--- config.mk ---
export PLATFORM = asap7
export DESIGN_NAME = control_step_sequencer
export DESIGN_NICKNAME = d
export VERILOG_FILES = /design/src/rtl/control_step_sequencer.sv
export SDC_FILE = /design/constraint.sdc
export NUM_CORES = 1
export LEC_CHECK = 0
export BUFFER_PORTS_ARGS = -buffer_cell BUFx2_ASAP7_75t_R
export CAP_MARGIN = 20
export CORE_UTILIZATION = 45
export CORNER = TC
export CTS_BUF_LIST = BUFx4_ASAP7_75t_R BUFx8_ASAP7_75t_R
export CTS_CLUSTER_DIAMETER = 50
export DETAILED_ROUTE_END_ITERATION = 6
export PLACE_DENSITY = 0.71
export SLEW_MARGIN = 10
export SYNTH_ARGS = -nofsm -noshare
export SYNTH_HDL_FRONTEND = slang
export SYNTH_SLANG_ARGS = --single-unit
--- constraint.sdc ---
# times in ps, capacitances in fF
create_clock -name clock -period 408 [get_ports clock]
set_input_delay 40.8 -clock clock [delete_from_list [all_inputs] [get_ports clock]]
set_output_delay 40.8 -clock clock [all_outputs]
set_load 10 [all_outputs]
--- src/rtl/control_step_sequencer.sv ---
// -----------------------------------------------------------------------------
// control_step_sequencer
//
// Control-step generator for the RISC datapath. It walks through the fetch
// steps T0..T2 and the per-class execute steps T3..T7 and decodes the
// DataPath control strobes from the current step and opcode. Memory steps
// (fetch T1, LD T6, ST T7) stall until mem_ready. A stall that lasts too long
// parks the sequencer in a sticky FAULT state that only clear can leave.
//
// Ports
//   clock, clear          : rising-edge clock, asynchronous active-high reset
//   run                   : level, high = keep fetching/executing
//   ir_opcode [OPW]       : opcode field of the IR (decoded live in T3)
//   mem_ready             : memory completion for the Read/Write steps
//   PCout..Cout           : bus drive strobes
//   MARin..Rin            : register load strobes
//   IncPC, Read, Write    : PC increment and memory strobes
//   Gra, Grb, Grc         : register-field selects
//   alu_op [ALU_OP_W]     : ALU operation (ADD = 3)
//   step [4]              : IDLE=0, T0..T7=1..8, FAULT=15
//   busy                  : high in T0..T7
//   instr_done            : pulse in the final step of each instruction
//   mem_fault             : sticky memory timeout flag
// -----------------------------------------------------------------------------
module control_step_sequencer #(
    parameter int OPW          = 5,
    parameter int ALU_OP_W     = 5,
    parameter int MEM_WAIT_MAX = 15
) (
    input  logic                clock,
    input  logic                clear,
    input  logic                run,
    input  logic [OPW-1:0]      ir_opcode,
    input  logic                mem_ready,
    output logic                PCout,
    output logic                Zlowout,
    output logic                MDRout,
    output logic                Rout,
    output logic                BAout,
    output logic                Cout,
    output logic                MARin,
    output logic                PCin,
    output logic                MDRin,
    output logic                IRin,
    output logic                Yin,
    output logic                ZLowIn,
    output logic                Rin,
    output logic                IncPC,
    output logic                Read,
    output logic                Write,
    output logic                Gra,
    output logic                Grb,
    output logic                Grc,
    output logic [ALU_OP_W-1:0] alu_op,
    output logic [3:0]          step,
    output logic                busy,
    output logic                instr_done,
    output logic                mem_fault
);
    // Opcodes are zero-extended to at least 4 bits so ADDI (12) is decodable.
    localparam int EXT_W  = (OPW > 4) ? OPW : 4;
    localparam int WCNT_W = $clog2(MEM_WAIT_MAX + 1);

    typedef enum logic [3:0] {
        S_IDLE = 4'd0, S_T0 = 4'd1, S_T1 = 4'd2, S_T2 = 4'd3, S_T3 = 4'd4,
        S_T4 = 4'd5, S_T5 = 4'd6, S_T6 = 4'd7, S_T7 = 4'd8, S_FAULT = 4'd15
    } state_t;

    typedef enum logic [2:0] {C_LD, C_LDI, C_ST, C_ALU, C_ADDI, C_NONE} class_t;

    localparam logic [ALU_OP_W-1:0] ALU_ADD = ALU_OP_W'(3);

    function automatic class_t classify(input logic [EXT_W-1:0] op);
        case (int'(op))
            0:          return C_LD;
            1:          return C_LDI;
            2:          return C_ST;
            3, 4, 5, 6: return C_ALU;
            12:         return C_ADDI;
            default:    return C_NONE;
        endcase
    endfunction

    state_t              state_q, state_d;
    logic [WCNT_W-1:0]   wait_q, wait_d;
    logic [EXT_W-1:0]    opcode_q, opcode_d;

    logic [EXT_W-1:0]    op_live;
    logic [EXT_W-1:0]    cur_op;
    class_t              cls;
    logic                is_mem;
    logic                is_final;

    assign op_live = EXT_W'(ir_opcode);
    // T3 decodes the IR directly; later steps use the copy latched leaving T3.
    assign cur_op  = (state_q == S_T3) ? op_live : opcode_q;
    assign cls     = classify(cur_op);

    // Strobe decode of the registered step
    always_comb begin
        {PCout, Zlowout, MDRout, Rout, BAout, Cout} = '0;
        {MARin, PCin, MDRin, IRin, Yin, ZLowIn, Rin} = '0;
        {IncPC, Read, Write, Gra, Grb, Grc} = '0;
        alu_op   = '0;
        is_mem   = 1'b0;
        is_final = 1'b0;
        case (state_q)
            S_T0: {PCout, MARin, IncPC, ZLowIn} = '1;
            S_T1: begin
                {Zlowout, PCin, Read, MDRin} = '1;
                is_mem = 1'b1;
            end
            S_T2: {MDRout, IRin} = '1;
            S_T3: begin
                case (cls)
                    C_LD, C_LDI, C_ST: {Grb, BAout, Yin} = '1;
                    C_ALU, C_ADDI:     {Grb, Rout, Yin} = '1;
                    default:           is_final = 1'b1;
                endcase
            end
            S_T4: begin
                case (cls)
                    C_ALU: begin
                        {Grc, Rout, ZLowIn} = '1;
                        alu_op = ALU_OP_W'(cur_op);
                    end
                    default: begin
                        {Cout, ZLowIn} = '1;
                        alu_op = ALU_ADD;
                    end
                endcase
            end
            S_T5: begin
                if (cls == C_LD || cls == C_ST) begin
                    {Zlowout, MARin} = '1;
                end else begin
                    {Zlowout, Gra, Rin} = '1;
                    is_final = 1'b1;
                end
            end
            S_T6: begin
                if (cls == C_ST) begin
                    {Gra, Rout, MDRin} = '1;
                end else begin
                    {Read, MDRin} = '1;
                    is_mem = 1'b1;
                end
            end
            S_T7: begin
                is_final = 1'b1;
                if (cls == C_ST) begin
                    Write  = 1'b1;
                    is_mem = 1'b1;
                end else begin
                    {MDRout, Gra, Rin} = '1;
                end
            end
            default: ;
        endcase
    end

    assign step       = state_q;
    assign busy       = (state_q >= S_T0) && (state_q <= S_T7);
    assign mem_fault  = (state_q == S_FAULT);
    // A memory final step only completes in the cycle mem_ready is seen.
    assign instr_done = is_final && (!is_mem || mem_ready);

    // Next-step selection
    always_comb begin
        state_d  = state_q;
        wait_d   = wait_q;
        opcode_d = opcode_q;
        case (state_q)
            S_IDLE:  if (run) state_d = S_T0;
            S_FAULT: state_d = S_FAULT;
            default: begin
                if (is_mem && !mem_ready) begin
                    // mem_ready wins over the timeout on the limit edge.
                    if (wait_q == WCNT_W'(MEM_WAIT_MAX - 1)) begin
                        state_d = S_FAULT;
                        wait_d  = '0;
                    end else begin
                        wait_d = wait_q + WCNT_W'(1);
                    end
                end else begin
                    wait_d = '0;
                    if (state_q == S_T3) opcode_d = op_live;
                    if (is_final) state_d = run ? S_T0 : S_IDLE;
                    else          state_d = state_t'(state_q + 4'd1);
                end
            end
        endcase
    end

    always_ff @(posedge clock or posedge clear) begin
        if (clear) begin
            state_q  <= S_IDLE;
            wait_q   <= '0;
            opcode_q <= '0;
        end else begin
            state_q  <= state_d;
            wait_q   <= wait_d;
            opcode_q <= opcode_d;
        end
    end
endmodule

After elaboration in Yosys (flattened, before gate mapping)
Memories as Yosys holds them, arrays and structs flattened. Cells that the tools add are included.

Add/subtract/negate cells: 2. Multiply operators: 0. Div/mod/pow operators: 0. Order comparisons: 2. Equal/unequal tests: 16. Shift-type cells: 0. Muxes and demuxes: 41. Bitwise logic cells: 2. Reduce and logical (&&, ||, !) cells: 18.

Operators by type and width (count): 2-to-1 mux 4 bit (6); 2-to-1 mux 1 bit (22); equality test 4 x 3 -> 1 bit (second input constant) (4); 2-to-1 mux 5 bit (3); equality test 4 bit (second input constant) (3); case mux 1 bit (3 select lines) (4); OR reduction 2 bit (5); adder 4 x 1 -> 4 bit (second input constant) (2); equality test 4 x 2 -> 1 bit (second input constant) (2); case mux 1 bit (2 select lines) (4); case mux 4 bit (2 select lines) (1); equality test 3 x 2 -> 1 bit (second input constant) (2); OR reduction 5 bit (1); equality test 4 x 1 -> 1 bit (second input constant) (1); >= comparator 4 x 1 -> 1 bit (second input constant) (1); <= comparator 4 bit (second input constant) (1); zero test 4 bit (1); != test 4 x 2 -> 1 bit (second input constant) (1); AND reduction 2 bit (2); equality test 3 x 1 -> 1 bit (second input constant) (1); equality test 3 bit (second input constant) (1); logical AND 1 bit (3); zero test 3 bit (1); 2-to-1 mux 3 bit (1); 5 further kinds (8).

Flip-flop bits (word level): 13. Latch bits: 0. RAM bits: 0. ROM bits: 48. Input bits: 9. Output and inout port bits: 31. Word-level logic and storage cells: 85. Memories: 1.

Memory list: (no name shown) (depth 16, width 3, rd ports 1, clocked after Yosys merged registers in 0, write ports 0, line 74) `case (int'(op))`.

Depth between registers and ports, before layout
An unclocked memory read counts as a cell.

Depth after elaboration: 11. Gate-level depth with buffers: 10. Mapped depth without buffers: 8.

Worst setup path after synthesis
No wires, ideal clock.

Path kind: reg2out. From: reg state_q[2], in the netlist step[2]. To: out alu_op[2]. Arrival time: 408.5 ps. Required time: 367.2 ps. Setup slack: -41.3 ps. Stages on the path, launching flop included: 10. Buffers on the path: 2. Cell sequence: DFFASRHQNx1 -> INVx1 -> BUFx3 -> AND3x1 -> NOR2x1 -> AO21x1 -> BUFx2 -> XOR2x2 -> AND3x1 -> AND2x2.

Word-level cells in the longest chain between the ends: 7. Elaborated cells between the ends (all ways): 8. Classes of those cells: eq/ne: 3; mux: 4; memory: 1.

RTL lines: from (decl) (line 84) `state_t state_q, state_d;`; from (signal assigned) (line 201) `state_q <= state_d;`; equality test 4 x 3 -> 1 bit (line 96) `assign cur_op = (state_q == S_T3) ? op_live : opcode_q;`; 2-to-1 mux 5 bit; memory (16 x 3 bit); 2-to-1 mux 3 bit (line 74); equality test 3 x 2 -> 1 bit (line 122) `case (cls)`; 2-to-1 mux 5 bit (line 122); 2-to-1 mux 5 bit * (line 107) `case (state_q)`; to (decl) (line 54) `output logic [ALU_OP_W-1:0] alu_op,`.

Mark *: on every way between the ends. The rest lies on a longest branch, timed or not.

Worst setup path in the final report
From: reg state_q[1], in the netlist step[1]. To: out Rout.

Word-level cells in the longest chain between the ends: 8. Elaborated cells between the ends (all ways): 14. Classes of those cells: eq/ne: 6; mux: 6; reduce/logical: 1; memory: 1.

RTL lines: equality test 4 x 3 -> 1 bit (line 96, 107); 2-to-1 mux 5 bit; memory (16 x 3 bit); 2-to-1 mux 3 bit (line 74); equality test 3 x 2 -> 1 bit or equality test 3 bit (tied branches) (line 115, 122); OR reduction 2 bit; 2-to-1 mux 1 bit (line 115) `case (cls)`; case mux 1 bit (3 select lines) * (line 107); to (decl) (line 38) `output logic Rout,`.

Marks and branches as above.

==> metrics.txt <==
post-synthesis compound-gate area fraction=27.8%; top cells by area, synth=DFFASRHQNx1 27%, AO21x1 9.2%, AND3x1 6.3%; Final Hold Fails=0; Max VDD drop=7330 uV; H-tree levels=1; critical path class=flip-flop to primary output; Root Driver=BUFx4; Synth Flop Type=DFFASRHQNx1; max-slew violation total from the final report=0; core area=38.9 um2; CP startpoint=step[1]; hpwl dp=333 um; CP Data Required Time=367 ps; slew margin rel.=63.6%; M4 wire len=53 um; number of global-route vias before repair=1469; First DRT Iteration DRCs=21; Worst EP arrival=365 ps; M3 Wirelength=199 um; Tmin final=406 ps; first-pass GRT wire length=669 um; CTS Buffer Depth=2; LEAKAGE=23.1 nW; Fmax=2460 MHz; Distinct cells, synth=39; global route overflow=0; simple-gate share of the synthesized area=29.4%; Non-Filler Instances=263; share of layout cells above drive strength 1=50.7%; R2R Path Start=step[3]; Die Area=69.6 um2; CTS tree=done; Post-Synthesis Cells=151; CP Capture Type=primary output; diode count=0; Critical Path Fanout Max=10; r2r setup slk=41 ps; register area share after synthesis=27.2%; Via density=6.27; clock-pin slew on the worst setup and hold paths=18 ps; dpl ws=10.1 ps; nets=227; status=finished clean; Max-Cap Viols=0; XOR/XNOR Fraction of Synth Area=1.77%; row count=23; die width=8.34 um; largest family of logic cells by synthesized area=simple AND/OR/NAND/NOR gates; Synth Warn #=1; Min-Delay Path Class=input pin to async pin; syn_area_per_cell=0.120 um2; RSZ-0062 raised after global routing=yes; TritonRoute pass-1 iters=3; worst reg2reg path depth=12; IO Port Bufs=37; CTS Buf Count=3; Final Cycle Share=99.6%; Total GRT Usage=7.56%; placed cell count=243; Antenna Nets Post-Route=0; Synth Cell Area=18.1 um2; startpoint type of the worst setup path=flip-flop; die height=8.34 um; Initial Util=46.6%; reg-to-reg endpoint=wait_q[2]; design area=24.9 um2; Worst-Margin Slew=117 ps; Clock Sinks=13; RePlAce Congestion=0.491; Syn-to-layout area delta=37.6%; # IOs=40; final worst setup slack=1.73 ps; Routed WL per cell=1.62 um; Final Core Density=64.1%; Clock Latency Late Sink=49 ps; wire length on M2=158 um; post-synthesis adder-cell area fraction=0.725%; post-synth top area cell=DFFASRHQNx1; Placed Area=22.4 um2; Setup Viol. Count Final=0; WHS=16.4 ps; DRC violations left=0; Yosys top cell area share=27.2%; final wirelength=425 um; DR vias=1649; pin count of the biggest net entering global routing=15; Pwr Density=20400 nW/um2; # hold bufs at CTS=0; Post-synth ARST share=100%; Synth Register Bits=13; Worst Skew=2.16 ps
-- metrics by stage --
step           power, W  TNS (ps)
2_1_floorplan  0.000386     -7.75
3_5_place_dp   0.000434         0
4_1_cts        0.000490    -0.553
5_1_grt        0.000522     -7.71
6_report       0.000507         0
3_3_place_gp   0.000432         0
-- flip-flops by register name (all words and copies together) (netlist names) --
register and cells:
opcode_q 5, step 4, wait_q 4
-- routing by layer --
metal | vias to the layer above | track usage [%] | part of all wire (%)
M1 | 643 | - | -
M2 | 872 | 17.2 | 37
M3 | 115 | 14.9 | 47
M4 | 19 | 2.60 | 12
M5 | 0 | 2.16 | 3.3
M6 | 0 | 0 | 0
M7 | - | 0 | 0
-- worst max-delay path, stage by stage (launching register included) --
cell and delay (ps):
DFFASRHQNx1 77, AND2x4 33, AND4x1 35, AOI21x1 16, INVx3 14, BUFx4f 21
MAJx2 23, INVx1 7, AO32x1 28, AO221x2 35, BUFx6f 24
-- timing repair --
action	4_1_cts	5_1_grt
setup buffers	9	7
resized for setup	9	12
setup endpoints to repair	10	7
pin swaps	3	6
-- worst max path at each step --
stage               cells after the start    to
global route                           11  Rout
global placement                        9  Rout
finish                                 10  Rout
CTS                                     9  Rout
floorplan                               7   Yin
detailed placement                      8  Rout
-- cells in the final DEF (no fill, tap or decap), types with 2 or more instances in the layout --
cell type and instances:
BUFx2 31, BUFx3 23, AO21x1 18, INVx1 15
DFFASRHQNx1 13, TIEHIx1 13, AND3x1 11, AND2x2 9
NOR2x1 9, AND4x1 6, AOI21x1 5, OA21x2 5
OR3x1 4, BUFx4 4, INVx3 3, AND2x4 3
OA211x2 3, AO21x2 3, AND3x4 3, BUFx6f 3
BUFx4f 3, OR4x1 2, OA31x2 2, AND4x2 2
AO22x1 2, AO22x2 2, OR2x2 2, NAND2x1 2
TIELOx1 2
-- cell type report --
cell class / instances / area, um2
tap: 46 / 1.34
sequential: 13 / 4.93
clock buffer: 4 / 0.408
timing repair buffer: 61 / 5.32
inverter: 20 / 1.08
tie: 15 / 0.656
fill: 225 / 14.0
multi-input combinational: 104 / 11.2
-- Yosys cell counts, drive strengths merged, types with 3 or more instances --
library cell,n
DFFASRHQN,13
OA211,3
AND3,15
INV,20
AND2,12
AOI21,5
OR3,4
AO21,21
BUF,12
OA21,5
AO22,4
AND4,8
NOR2,9
-- cell families (layout without fill, tap and decap cells) --
| kind of cell | after synthesis | after routing |
|---|---|---|
| AOI/OAI and AO/OA | 45 | 45 |
| xor gates and xnor gates | 2 | 2 |
| adders and majority gates | 1 | 1 |
| buffers and inverters | 32 | 85 |
| DFF | 13 | 13 |
| other | 2 | 15 |
| and+or+nand+nor | 56 | 56 |
-- power by group --
group / internal [W] / switching, W / leakage [nW]
Sequential: 0.0000543 / 0.0000140 / 2.13
Combinational: 0.000163 / 0.000246 / 20.5
Clock: 0.0000175 / 0.0000124 / 0.477
Note: power is estimated with default switching activity, not from simulation.
